===== src/rtl/mmac_pkg.sv =====
// Shared sizing for the matrix multiply-accumulate datapath.
package mmac_pkg;
  parameter int unsigned DATA_WIDTH = 32;
  parameter int unsigned VAR_WIDTH  = 8;
endpackage


===== src/rtl/mmac_sequencer.sv =====
// Job-level controller: feeds operand pairs to the multiply unit, waits for the product to
// settle, accumulates lane-wise and presents the accumulated matrix on a valid/ready port.
module mmac_sequencer #(
  parameter int unsigned DATA_WIDTH = mmac_pkg::DATA_WIDTH,
  parameter int unsigned VAR_WIDTH  = mmac_pkg::VAR_WIDTH,
  parameter int unsigned MUL_LAT    = 1,
  parameter int unsigned CNT_WIDTH  = 8
) (
  input  logic                  clock,
  input  logic                  reset,
  input  logic                  abort,
  input  logic                  start_valid,
  output logic                  start_ready,
  input  logic [CNT_WIDTH-1:0]  start_count,
  input  logic                  op_valid,
  output logic                  op_ready,
  input  logic [DATA_WIDTH-1:0] op_a,
  input  logic [DATA_WIDTH-1:0] op_b,
  output logic [DATA_WIDTH-1:0] mul_a,
  output logic [DATA_WIDTH-1:0] mul_b,
  input  logic [DATA_WIDTH-1:0] mul_result,
  output logic                  out_valid,
  input  logic                  out_ready,
  output logic [DATA_WIDTH-1:0] out_data,
  output logic                  busy,
  output logic [CNT_WIDTH-1:0]  remaining
);

  localparam int unsigned Lanes = DATA_WIDTH / VAR_WIDTH;
  localparam int unsigned WaitW = (MUL_LAT > 1) ? $clog2(MUL_LAT) : 1;
  localparam logic [WaitW-1:0] WaitInit = WaitW'(MUL_LAT - 1);

  typedef enum logic [2:0] {StIdle, StLoad, StWait, StAcc, StDone} state_e;

  state_e                state_q, state_d;
  logic [DATA_WIDTH-1:0] acc_q, acc_d, acc_sum;
  logic [CNT_WIDTH-1:0]  remaining_q, remaining_d;
  logic [DATA_WIDTH-1:0] mul_a_q, mul_a_d, mul_b_q, mul_b_d;
  logic [WaitW-1:0]      wait_q, wait_d;

  // Per-lane modulo add; lanes never carry into each other.
  always_comb begin
    acc_sum = '0;
    for (int l = 0; l < Lanes; l++) begin
      acc_sum[l*VAR_WIDTH +: VAR_WIDTH] = acc_q[l*VAR_WIDTH +: VAR_WIDTH]
                                        + mul_result[l*VAR_WIDTH +: VAR_WIDTH];
    end
  end

  always_comb begin
    state_d     = state_q;
    acc_d       = acc_q;
    remaining_d = remaining_q;
    mul_a_d     = mul_a_q;
    mul_b_d     = mul_b_q;
    wait_d      = wait_q;
    start_ready = 1'b0;
    op_ready    = 1'b0;
    out_valid   = 1'b0;

    unique case (state_q)
      StIdle: begin
        start_ready = 1'b1;
        if (start_valid) begin
          acc_d       = '0;
          remaining_d = start_count;
          state_d     = (start_count == '0) ? StDone : StLoad;
        end
      end
      StLoad: begin
        op_ready = 1'b1;
        if (op_valid) begin
          mul_a_d = op_a;
          mul_b_d = op_b;
          wait_d  = WaitInit;
          state_d = StWait;
        end
      end
      StWait: begin
        if (wait_q == '0) begin
          state_d = StAcc;
        end else begin
          wait_d = wait_q - 1'b1;
        end
      end
      StAcc: begin
        acc_d       = acc_sum;
        remaining_d = remaining_q - 1'b1;
        state_d     = (remaining_d == '0) ? StDone : StLoad;
      end
      StDone: begin
        out_valid = 1'b1;
        if (out_ready) state_d = StIdle;
      end
      default: state_d = StIdle;
    endcase

    // A handshake in the abort cycle is consumed but leaves no trace.
    if (abort) begin
      state_d     = StIdle;
      acc_d       = '0;
      remaining_d = '0;
      mul_a_d     = mul_a_q;
      mul_b_d     = mul_b_q;
    end
  end

  always_ff @(posedge clock) begin
    if (!reset) begin
      state_q     <= StIdle;
      acc_q       <= '0;
      remaining_q <= '0;
      mul_a_q     <= '0;
      mul_b_q     <= '0;
      wait_q      <= '0;
    end else begin
      state_q     <= state_d;
      acc_q       <= acc_d;
      remaining_q <= remaining_d;
      mul_a_q     <= mul_a_d;
      mul_b_q     <= mul_b_d;
      wait_q      <= wait_d;
    end
  end

  assign mul_a     = mul_a_q;
  assign mul_b     = mul_b_q;
  assign out_data  = acc_q;
  assign remaining = remaining_q;
  assign busy      = (state_q != StIdle);

endmodule


===== config.mk =====
export PLATFORM = ihp-sg13g2
export DESIGN_NAME = mmac_sequencer
export DESIGN_NICKNAME = d
export VERILOG_FILES = /design/src/rtl/mmac_pkg.sv /design/src/rtl/mmac_sequencer.sv
export SDC_FILE = /design/constraint.sdc
export NUM_CORES = 1
export LEC_CHECK = 0
export BUFFER_PORTS_ARGS = -buffer_cell sg13g2_buf_2
export CORE_MARGIN = 17
export CORE_UTILIZATION = 30
export CTS_CLUSTER_SIZE = 5
export DETAILED_ROUTE_END_ITERATION = 10
export GPL_ROUTABILITY_DRIVEN = 0
export PLACE_DENSITY = 0.56
export SETUP_SLACK_MARGIN = 0.15
export SYNTH_ARGS = -nofsm -noshare
export SYNTH_HDL_FRONTEND = slang
export SYNTH_SLANG_ARGS = --single-unit

===== constraint.sdc =====
create_clock -name clock -period 2.4 [get_ports clock]
set_input_delay 0.48 -clock clock [delete_from_list [all_inputs] [get_ports clock]]
set_output_delay 0.48 -clock clock [all_outputs]
set_load 0.01 [all_outputs]

Yosys cells after proc, flatten, opt, wreduce, memory -nomap -nowiden
Index checks and enable logic that the tools add are counted.
{"block": "word_totals", "regBits": 108, "inputBits": 110, "word_cells": 50, "output_inout_bits": 108}
{"block": "op_classes", "reduce_logical": 11, "n_eq_ne": 8, "addsub": 6, "muxes": 17, "n_bitwise": 2}
{"op": "one-hot mux 32 bit (2 select lines)", "count": 1}
{"op": "adder 8 bit", "count": 4}
{"op": "two-way mux 32 bit", "count": 1}
{"op": "two-way mux 3 bit", "count": 6}
{"op": "logical NOT 8 bit", "count": 2}
{"op": "one-hot mux 8 bit (2 select lines)", "count": 1}
{"op": "one-hot mux 3 bit (5 select lines)", "count": 1}
{"op": "two-way mux 8 bit", "count": 1}
{"op": "!= test 2 bit (second input constant)", "count": 4}
{"op": "subtractor 8 x 1 -> 8 bit (second input constant)", "count": 1}
{"op": "equality test 3 x 2 -> 1 bit (second input constant)", "count": 2}
{"op": "two-way mux 1 bit", "count": 5}
{"op": "AND reduction 2 bit", "count": 2}
{"op": "AND reduction 4 bit", "count": 1}
{"op": "nonzero test 2 bit", "count": 2}
{"op": "equality test 3 x 1 -> 1 bit (second input constant)", "count": 1}
{"op": "equality test 3 bit (second input constant)", "count": 1}
{"op": "logical NOT 3 bit", "count": 1}
{"op": "AND reduction 3 bit", "count": 1}
{"op": "nonzero test 3 bit", "count": 1}
{"op": "inverter 1 bit", "count": 2}
{"op": "one-hot mux 1 bit (2 select lines)", "count": 1}
{"op": "OR reduction 2 bit", "count": 1}
{"op": "subtractor 1 bit (second input constant)", "count": 1}

Logic depth before layout (Yosys ltp)
Gate-level depths: netlist (run 1).
{"block": "logic_depth", "ltp_word": 4, "ltp_mapped": 10}

Least setup slack after synthesis (run 1)
Ideal clock, no wire load.
{"block": "synth_timing", "path_kind": "input -> register", "start": "input mul_result[25]", "end": "register acc_q[30] (netlist: out_data[30])", "path_stages": 8, "setup_slack_ns": 0.834, "t_arrival_ns": 1.440, "cell_sequence": "a22oi_1 -> nor3_2 -> o21ai_1 -> a21oi_2 -> or3_2 -> mux2_1 -> nand4_1 -> a21oi_1"}
{"block": "synth_via", "elab_chain_len": 2}
{"element": "start: declaration", "line_no": "mmac_sequencer.sv:21", "source": "input logic [DATA_WIDTH-1:0] mul_result,"}
{"element": "adder 8 bit", "line_no": "mmac_sequencer.sv:46", "source": "+ mul_result[l*VAR_WIDTH +: VAR_WIDTH];"}
{"element": "one-hot mux 32 bit (2 select lines)", "line_no": "mmac_sequencer.sv:61", "source": "unique case (state_q)"}
{"element": "end signal: assignment", "line_no": "mmac_sequencer.sv:111", "source": "acc_q <= '0;"}
{"element": "end signal: assignment", "line_no": "mmac_sequencer.sv:118", "source": "acc_q <= acc_d;"}
{"element": "end: declaration", "line_no": "mmac_sequencer.sv:36", "source": "logic [DATA_WIDTH-1:0] acc_q, acc_d, acc_sum;"}
No other way between the ends.
A chain may end at the register's enable or synchronous reset.

Worst setup path in the final report (run 1)
{"block": "layout_timing", "start": "register state_q[1]", "end": "register acc_q[3] (netlist: out_data[3])"}
{"block": "layout_via", "elab_chain_len": 3, "elab_cells_between_ends": 6, "classes_between": "eq/ne: 2; mux: 1; reduce/logical: 3"}
{"element": "start: declaration", "line_no": "mmac_sequencer.sv:35", "source": "state_e state_q, state_d;"}
{"element": "start signal: assignment", "line_no": "mmac_sequencer.sv:110", "source": "state_q <= StIdle;"}
{"element": "start signal: assignment", "line_no": "mmac_sequencer.sv:117", "source": "state_q <= state_d;"}
{"element": "equality test 3 x 2 -> 1 bit / logical NOT 3 bit (equally long branches)", "line_no": "mmac_sequencer.sv:61"}
{"element": "nonzero test 2 bit (no line) / != test 2 bit (equally long branches)"}
{"element": "AND reduction 2 bit (no line)"}
Parallel ways exist; a longest one is shown, timed or not.

==> flow_metrics.py, run 1 <==
metrics = {
    "layout": {
        "finalNonFillerCells": 1004,
        "final_design_area_no_fill_um2": 14400,
        "syn_to_final_growth_pct": 32.0,
        "final_cell_mix": "buf_2 (219), dfrbpq_1 (107), tiehi (107)",
        "fin_nets": 1111,
        "layout_commonest_cell": "buf_2",
        "fill_cells": 2222,
        "drive_gt1_share_pct": 24.1,
        "fin_util_pct": 40.9,
        "n_antenna_cell": 0,
    },
    "cts": {
        "cts_htree_levels": 4,
        "cts_hold_buf": 0,
        "post-cts-setup-buffers": 0,
        "cts_buffers": 17,
        "clockBufferDepth": 2,
        "post_cts_resize_count": 0,
        "cts.sinks": 107,
        "cts_tree": "built",
        "root_buffer": "buf_8",
        "clk_latency_ns": 0.31,
        "clkSlewWorstSetupHoldPaths_ns": 0.03,
    },
    "place": {
        "numPlacedInstances": 982,
        "dp.final_hpwl_um": 20700,
        "io_buffers": 217,
        "placed_cell_area_um2": 13600,
    },
    "power": {
        "p_clk_share_pct": 36.1,
        "power_density_nw_per_um2": 297,
        "intPower_w": 0.00358,
        "p_leak_nw": 1370,
        "swShare_pct": 16.3,
        "p_sw_w": 0.000696,
        "ir_worst_vdd_mv": 7.73,
        "comb_power_share_pct": 6.4,
        "power_w": 0.00427,
        "power.share.sequential_pct": 57.5,
    },
    "sta": {
        "maxSlewViolCount": 0,
        "rsz0062_at_grt": "false",
        "drv_fanout": 1,
        "max_slew_margin_pct": 89.0,
        "final-hold-violation-count": 0,
        "fmax_ghz": 0.614,
        "worstMarginPinSlew_ns": 0.277,
        "fin_crit_sh_pct": 67.9,
        "fin_skew_ns": 0.0133,
        "fin_setup_tns_ns": 0,
        "final-setup-viol-count": 0,
        "min_period_ns": 1.63,
    },
    "die": {
        "core-area_um2": 35200,
        "die_width_um": 225,
        "n_tap_cell": 0,
        "dieArea_um2": 50500,
        "io-pin-count": 218,
        "row_count": 49,
        "die_h_um": 225,
        "initial_utilization_pct": 31.0,
    },
    "worst_setup_path": {
        "crit_path_end_kind": "flip-flop",
        "cp.required_ns": 2.57,
        "critPathLaunchType": "flip-flop",
        "crit_fanout": 8,
        "cp.arrival_ns": 1.80,
        "crit_type": "reg -> reg",
    },
    "synth": {
        "synth-main-ff-cell": "dfrbpq_1",
        "syn_avg_cell_area_um2": 16.6,
        "synth_cell_type_count": 32,
        "yosys_warnings": 1,
        "syn_inst": 656,
        "syn-cell-area_um2": 10900,
        "yosysSeqAreaShare_pct": 48.0,
        "synth_seq_cells": 107,
    },
    "route": {
        "vias": 5303,
        "wl_per_cell_um": 25.5,
        "firstDrtPassIters": 4,
        "drtIter0Drc": 196,
        "wl_um": 25600,
        "drc": 0,
        "via_per_inst": 5.28,
        "postRouteAntennaNets": 0,
    },
    "run_status": {
        "violations": "fanout limit",
        "status": "complete, but fails checks",
    },
    "grt": {
        "grt_pass1_vias": 5520,
        "grt_max_degree": 17,
        "grt_overflow": 0,
        "grt_pass1_wl_um": 38600,
        "antenna_found_initial": 0,
        "grt_usage_pct": 6.65,
    },
    "flow_run": {
        "drv_cap": 0,
    },
    "hold_path": {
        "hold_path_class": "reg -> reg",
    },
}
final cells by class:
cell class | count | area (um^2) | share of cell area [%]
timing repair buffer | 260 | 2280 | 15.9
clock inverter | 5 | 27.2 | 0.189
clock buffer | 17 | 749 | 5.20
tie | 107 | 777 | 5.39
inverter | 21 | 114 | 0.794
multi-input combinational | 487 | 5210 | 36.2
sequential | 107 | 5240 | 36.4
worst max-delay path, cell delays in order, from the launching register on:
cell and delay (ns):
dfrbpq_1 0.18, buf_1 0.16, nand3b_1 0.27, buf_1 0.22, buf_2 0.14, buf_2 0.12, buf_1 0.15, o21ai_1 0.12
a22oi_1 0.09, nor2_1 0.06
power by group through the flow:
stage | sequential [W] | combinational, W | clock [W]
final | 0.00246 | 0.000274 | 0.00154
after global placement | 0.00248 | 0.000273 | 0
after floorplan | 0.00248 | 0.000142 | 0
after CTS | 0.00246 | 0.000275 | 0.00159
after global routing | 0.00246 | 0.000306 | 0.00165
after detailed placement | 0.00248 | 0.000273 | 0
per-layer routing:
layer	part of all wire, %	wire length [um]	global-route usage [%]	vias up
Metal5	0.027	7	0	-
Metal4	0.67	171	0	2
Metal3	49	12500	11.4	36
Metal2	51	12900	15.6	2340
Metal1	-	-	-	2925
cells by family after synthesis:
kind of cell	Yosys count	share of synthesized area, %
buffers and inverters	61	4.17
AOI/OAI and AO/OA	136	12.3
muxes	65	10.8
xor gates and xnor gates	26	3.46
other	1	0.0665
DFF	107	48.0
and+or+nand+nor	260	21.2
through the flow:
step                      worst slack (ns)  hold WS (ns)
after floorplan                      0.834         0.300
after global placement               0.583         0.311
after detailed placement             0.554         0.310
after CTS                            0.745         0.319
after global routing                 0.612         0.338
final                                0.771         0.308
synthesized netlist by cell type, types with 6 or more instances:
cell type	count	area, um^2
a21o_1	11	140
a21oi_1	43	390
a22oi_1	26	282
and2_1	70	635
buf_1	20	145
buf_2	19	172
dfrbpq_1	107	5240
inv_1	21	114
mux2_1	65	1180
nand2_1	39	283
nand2b_1	10	90.7
nand3_1	19	172
nand3b_1	7	88.9
nand4_1	7	76.2
nor2_1	58	421
nor2b_1	10	90.7
nor3_1	14	127
nor4_1	6	65.3
o21ai_1	52	472
or3_1	10	127
xnor2_1	13	189
xor2_1	13	189
worst paths after layout:
path | from | to | slack [ns] | cells past startpoint
setup / recovery | state_q[1]$_SDFFE_PP0P_ | out_data[3]$_SDFFE_PP0P_ | 0.77 | 9
setup reg to reg | state_q[1]$_SDFFE_PP0P_ | out_data[3]$_SDFFE_PP0P_ | 0.77 | 9
hold / removal | out_data[15]$_SDFFE_PP0P_ | out_data[15]$_SDFFE_PP0P_ | 0.31 | 2
hold reg to reg | out_data[15]$_SDFFE_PP0P_ | out_data[15]$_SDFFE_PP0P_ | 0.31 | 2
flip-flops by register name, summed over array words and instances (netlist names):
name,count
remaining,8
state_q,3
mul_a,32
out_data,32
mul_b,32
Power figures use the tool's default switching activity.
==> run 2: changes to the inputs <==
ABC_AREA = 1   (was not set)
PLACE_DENSITY = 0.57   (was 0.56)
clock period = 1.7 ns   (was 2.4 ns; I/O delays follow)
==> flow_metrics.py, run 2 <==
metrics = {
    "route": {
        "drtIter0Drc": 192,
        "wl_metal3_um": 12500,
        "top_layer": "Metal5",
        "drt-metal2-wl_um": 11500,
        "firstDrtPassIters": 4,
        "via_per_inst": 5.07,
        "wl_per_cell_um": 23.6,
        "wl_um": 24200,
        "postRouteAntennaNets": 0,
        "vias": 5186,
        "wl_metal4_um": 183,
        "drc": 0,
    },
    "cts": {
        "root_buffer": "buf_8",
        "post-cts-setup-buffers": 0,
        "cts.sinks": 107,
        "post_cts_resize_count": 0,
        "cts_hold_buf": 0,
        "clk_latency_ns": 0.30,
        "cts_buffers": 17,
        "clockBufferDepth": 2,
        "cts_tree": "built",
        "cts_htree_levels": 4,
        "clkSlewWorstSetupHoldPaths_ns": 0.03,
    },
    "synth": {
        "synth.area.top_cells": "dfrbpq_1 (52%), a21oi_1 (11%), o21ai_1 (9.1%), nand2_1 (5.7%), inv_1 (4.7%)",
        "syn_inst": 660,
        "synth-compound-area-share_pct": 21.8,
        "synth-xor-area-share_pct": 3.87,
        "yosysMostFrequentCell": "a21oi_1",
        "synth_seq_cells": 107,
        "synth.top_cells.by_count": "a21oi_1 (125), dfrbpq_1 (107), o21ai_1 (102)",
        "synth_cell_type_count": 29,
        "synth_area_leader_cell": "dfrbpq_1",
        "yosysTopAreaCellShare_pct": 51.8,
        "syn_avg_cell_area_um2": 15.3,
        "synth_comb_area_leader": "compound AO/OA/AOI/OAI gates",
        "synthSimpleGateAreaFrac_pct": 14.2,
        "yosysSeqAreaShare_pct": 51.8,
        "synth.mux.area_fraction_pct": 0,
        "synth-main-ff-cell": "dfrbpq_1",
        "yosys_warnings": 1,
        "syn-cell-area_um2": 10100,
    },
    "die": {
        "die_width_um": 218,
        "row_count": 48,
        "die_h_um": 218,
        "initial_utilization_pct": 30.4,
        "io-pin-count": 218,
        "dieArea_um2": 47400,
        "n_tap_cell": 0,
        "core-area_um2": 33300,
    },
    "worst_setup_path": {
        "crit_path_end": "mul_a[14]$_SDFFE_PN0P_",
        "critPathLaunchType": "flip-flop",
        "cpMostUsedCell": "buf_1",
        "worst_path_max_delay_cell": "dfrbpq_1",
        "cpPeakStageDelay_ns": 0.21,
        "cp.required_ns": 1.87,
        "crit_type": "reg -> reg",
        "r2r_cells": 8,
        "cp.arrival_ns": 1.56,
        "r2r_slack_ns": 0.31,
        "crit_fanout": 8,
        "startpoint": "state_q[0]$_SDFFE_PP0P_",
        "crit_path_cell_trace": "inv_1 -> nor3_1 -> nand3_1 -> buf_1 -> buf_1 -> buf_1 -> buf_1 -> a21oi_1",
        "timing.rr.end": "mul_a[14]$_SDFFE_PN0P_",
        "crit_path_end_kind": "flip-flop",
        "crit-reg2reg-launch": "state_q[0]$_SDFFE_PP0P_",
    },
    "sta": {
        "worstMarginPinSlew_ns": 0.314,
        "rsz0062_at_grt": "false",
        "fin_setup_tns_ns": 0,
        "maxSlewViolCount": 0,
        "fmax_ghz": 0.720,
        "final-hold-violation-count": 0,
        "max_slew_margin_pct": 87.5,
        "drv_fanout": 1,
        "fin_skew_ns": 0.00380,
        "min_period_ns": 1.39,
        "fin_crit_sh_pct": 81.7,
        "final-setup-viol-count": 0,
    },
    "place": {
        "io_buffers": 217,
        "dp.final_hpwl_um": 20000,
        "placed_cell_area_um2": 12900,
    },
    "power": {
        "ir_worst_vdd_mv": 7.94,
        "power_w": 0.00603,
        "p_leak_nw": 1290,
        "power_density_nw_per_um2": 441,
    },
    "layout": {
        "fin_util_pct": 41.1,
        "final_design_area_no_fill_um2": 13700,
        "fill_cells": 2150,
        "fin_nets": 1130,
        "drive_gt1_share_pct": 27.9,
        "n_antenna_cell": 0,
        "syn_to_final_growth_pct": 35.0,
        "final_cell_mix": "buf_2 (217), a21oi_1 (125), dfrbpq_1 (107), tiehi (107), o21ai_1 (102)",
        "layout_commonest_cell": "buf_2",
    },
    "hold_path": {
        "hold_path_class": "in -> reg",
    },
    "grt": {
        "grt_overflow": 0,
        "grt_pass1_vias": 5506,
        "grt_pass1_wl_um": 36800,
        "antenna_found_initial": 0,
        "grt_max_degree": 17,
        "grt_usage_pct": 6.85,
    },
    "run_status": {
        "status": "complete, but fails checks",
        "violations": "fanout limit",
    },
    "flow_run": {
        "drv_cap": 0,
    },
}
[run 2: cell count changes in the layout (fill, tap and decap cells not counted), moves of 9 or more]
cell	previous run	this run
a21oi_1	43	125
or3_1	10	1
inv_1	26	93
a22oi_1	26	6
nor3_1	14	2
nor2_1	58	4
and2_1	70	1
nand2_2	0	39
a21o_1	11	1
o21ai_1	52	102
buf_1	41	53
nand2_1	39	79
mux2_1	65	0
[run 2: area by class of cell]
cell class / count / area, um^2 / area share, %
clock buffers: 17 / 749 / 5.48
clock inverters: 5 / 27.2 / 0.199
inverters: 88 / 479 / 3.50
multi-input cells: 429 / 4040 / 29.6
flip-flops and latches: 107 / 5240 / 38.3
tie cells: 107 / 777 / 5.68
repair buffers: 270 / 2350 / 17.2
[run 2: worst max-delay path: cells and delay by family, from the launching register on]
| kind | cells | cell delay (ns) |
|---|---|---|
| buf+inv | 5 | 0.70 |
| compound gates | 1 | 0.08 |
| simple gates | 2 | 0.28 |
| flops | 1 | 0.21 |
[run 2: metal layers]
| metal | vias up | GRT usage (%) |
|---|---|---|
| Metal5 | - | 0 |
| Metal4 | 4 | 0 |
| Metal3 | 43 | 12.6 |
| Metal2 | 2271 | 15.0 |
| Metal1 | 2868 | - |
[run 2: worst min path at each step]
stage                      startpoint                   endpoint  slack (ns)  depth (start not counted)
6_report               start_count[1]  remaining[1]$_SDFFE_PP0P_        0.23                          3
2_1_floorplan   mul_a[0]$_SDFFE_PN0P_      mul_a[0]$_SDFFE_PN0P_        0.29                          2
3_5_place_dp   mul_b[30]$_SDFFE_PN0P_     mul_b[30]$_SDFFE_PN0P_        0.28                          2
5_1_grt                       op_a[6]      mul_a[6]$_SDFFE_PN0P_        0.22                          3
3_3_place_gp   mul_a[17]$_SDFFE_PN0P_     mul_a[17]$_SDFFE_PN0P_        0.27                          2
4_1_cts                      op_a[17]     mul_a[17]$_SDFFE_PN0P_        0.22                          3
[run 2: stage by stage]
step           hold slack, ns  cells  setup WS (ns)
2_1_floorplan           0.291    766          0.410
3_3_place_gp            0.274   1001          0.215
3_5_place_dp            0.279   1001          0.203
4_1_cts                 0.218   1023          0.276
5_1_grt                 0.221   1023          0.163
6_report                0.232   1023          0.311
[run 2: kinds of logic after synthesis]
logic type | Yosys count
compound gates | 239
xor+xnor | 27
buf+inv | 123
flops | 107
other cells | 1
simple gates | 163
[run 2: report_power, final]
group | internal (W) | switching, W | total, W
combinational | 0.000152 | 0.000215 | 0.000367
clock | 0.00142 | 0.000754 | 0.00217
sequential | 0.00347 | 0.0000194 | 0.00349
total | 0.00504 | 0.000989 | 0.00603
==> run 3: changes to the inputs <==
PLACE_DENSITY = 0.59   (was 0.57)
clock period = 1.25 ns   (was 1.7 ns; I/O delays follow)
==> flow_metrics.py, run 3 (same netlist as run 2, synthesis figures left out) <==
metrics = {
    "run_status": {
        "status": "complete, but fails checks",
        "violations": "fanout limit",
    },
    "layout": {
        "drive_gt1_share_pct": 32.9,
        "final_cell_mix": "buf_2 (230), a21oi_1 (119), tiehi (107)",
        "fin_nets": 1221,
        "fin_util_pct": 46.4,
        "finalNonFillerCells": 1124,
        "syn_to_final_growth_pct": 52.5,
        "layout_commonest_cell": "buf_2",
        "n_antenna_cell": 0,
    },
    "worst_setup_path": {
        "crit_path_end_kind": "flip-flop",
        "cp.arrival_ns": 1.38,
        "worst_path_max_delay_cell": "dfrbpq_2",
        "cpMostUsedCell": "buf_1",
        "crit_path_cell_trace": "inv_2 -> nand2_2 -> nor2b_2 -> buf_1 -> buf_1 -> buf_1 -> buf_1 -> buf_1 -> buf_1 -> buf_1 -> o21ai_1 -> buf_1 -> nand2_1 -> a21oi_1",
        "crit_type": "reg -> reg",
        "crit_fanout": 3,
        "cp.required_ns": 1.42,
        "cp_num_buf_inv": 9,
        "critPathLaunchType": "flip-flop",
        "cp_top_family": "buffers and inverters",
        "cpPeakStageDelay_ns": 0.19,
    },
    "die": {
        "die_width_um": 218,
        "dieArea_um2": 47400,
        "io-pin-count": 218,
        "initial_utilization_pct": 30.4,
        "row_count": 48,
        "core-area_um2": 33300,
        "die_h_um": 218,
        "n_tap_cell": 0,
    },
    "cts": {
        "clockBufferDepth": 2,
        "cts_tree": "built",
        "cts_htree_levels": 4,
        "clkSlewWorstSetupHoldPaths_ns": 0.03,
        "cts_hold_buf": 0,
        "clk_latency_ns": 0.30,
        "cts.sinks": 107,
        "root_buffer": "buf_8",
        "cts_buffers": 17,
    },
    "grt": {
        "antenna_found_initial": 0,
        "grt_pass1_wl_um": 37500,
        "grt_pass1_vias": 5733,
        "grt_overflow": 0,
        "grt_max_degree": 17,
        "grt_usage_pct": 6.95,
    },
    "route": {
        "wl_um": 25300,
        "drtIter0Drc": 156,
        "firstDrtPassIters": 4,
        "postRouteAntennaNets": 0,
        "wl_metal3_um": 12500,
        "via_per_inst": 4.83,
        "drc": 0,
        "drt-metal2-wl_um": 12600,
        "wl_per_cell_um": 22.5,
        "wl_metal4_um": 203,
        "vias": 5434,
    },
    "sta": {
        "fmax_ghz": 0.828,
        "final-hold-violation-count": 0,
        "max_slew_margin_pct": 91.2,
        "rsz0062_at_grt": "true",
        "maxSlewViolCount": 0,
        "worstMarginPinSlew_ns": 0.221,
        "min_period_ns": 1.21,
        "final-setup-viol-count": 0,
        "drv_fanout": 1,
        "fin_skew_ns": 0.00244,
        "fin_crit_sh_pct": 96.6,
    },
    "place": {
        "numPlacedInstances": 1051,
        "dp.final_hpwl_um": 20300,
        "io_buffers": 217,
    },
    "power": {
        "power_density_nw_per_um2": 548,
        "p_leak_nw": 1210,
        "ir_worst_vdd_mv": 12.6,
    },
    "flow_run": {
        "drv_cap": 0,
    },
    "hold_path": {
        "hold_path_class": "in -> reg",
    },
}
-- run 3: cell count changes in the layout (fill, tap and decap cells not counted), sizes merged --
cell | before | now
buf | 287 | 388
-- run 3: worst paths after layout --
path / from / to / slack, ns / depth (start not counted)
max: remaining[2]$_SDFFE_PP0P_ / remaining[4]$_SDFFE_PP0P_ / 0.04 / 14
min: start_count[1] / remaining[1]$_SDFFE_PP0P_ / 0.14 / 3
max reg2reg: remaining[2]$_SDFFE_PP0P_ / remaining[4]$_SDFFE_PP0P_ / 0.04 / 14
min reg2reg: mul_a[21]$_SDFFE_PN0P_ / mul_a[21]$_SDFFE_PN0P_ / 0.28 / 2
-- run 3: cell type report --
| cell class | count | area (um^2) |
|---|---|---|
| Sequential cell | 107 | 5260 |
| Clock inverter | 5 | 27.2 |
| Multi-Input combinational cell | 429 | 4130 |
| Timing Repair Buffer | 361 | 3930 |
| Clock buffer | 27 | 822 |
| Inverter | 88 | 494 |
| Tie cell | 107 | 777 |
| Fill cell | 2039 | 17800 |
-- run 3: metrics by stage --
stage                     TNS (ns)  hold slack, ns  total power [W]  area (um^2)  worst slack, ns
after detailed placement    -0.174           0.278          0.00531        13400          -0.0803
after floorplan                  0           0.291          0.00504        10900           0.0670
final                            0           0.138          0.00846        15400           0.0426
after global routing        -0.133           0.112          0.00874        15400          -0.0596
after CTS                        0           0.122          0.00847        14500           0.0701
after global placement      -0.101           0.275          0.00531        13400          -0.0769
-- run 3: tightest hold or removal path: cells and delay by family --
| kind | cells | cell delay [ns] |
|---|---|---|
| buffers and inverters | 2 | 0.09 |
| AO/OA/AOI/OAI | 1 | 0.06 |
-- run 3: routing by layer --
metal,share of wire [%],vias up,track usage [%]
Metal5,0,-,0
Metal4,0.80,0,0
Metal3,49,51,12.6
Metal2,50,2319,15.5
Metal1,-,3064,-
-- run 3: repair_timing --
item | 4_1_cts | 5_1_grt
pin swaps | 19 | 51
setup buffers | 29 | 12
setup endpoints to repair | 70 | 88
gates cloned | 0 | 0
gates resized for setup | 33 | 92
-- run 3: report_power, final --
| group | total [W] | internal [W] | switching (W) |
|---|---|---|---|
| clock | 0.00307 | 0.00202 | 0.00105 |
| sequential | 0.00475 | 0.00472 | 0.0000248 |
| combinational | 0.000650 | 0.000318 | 0.000332 |
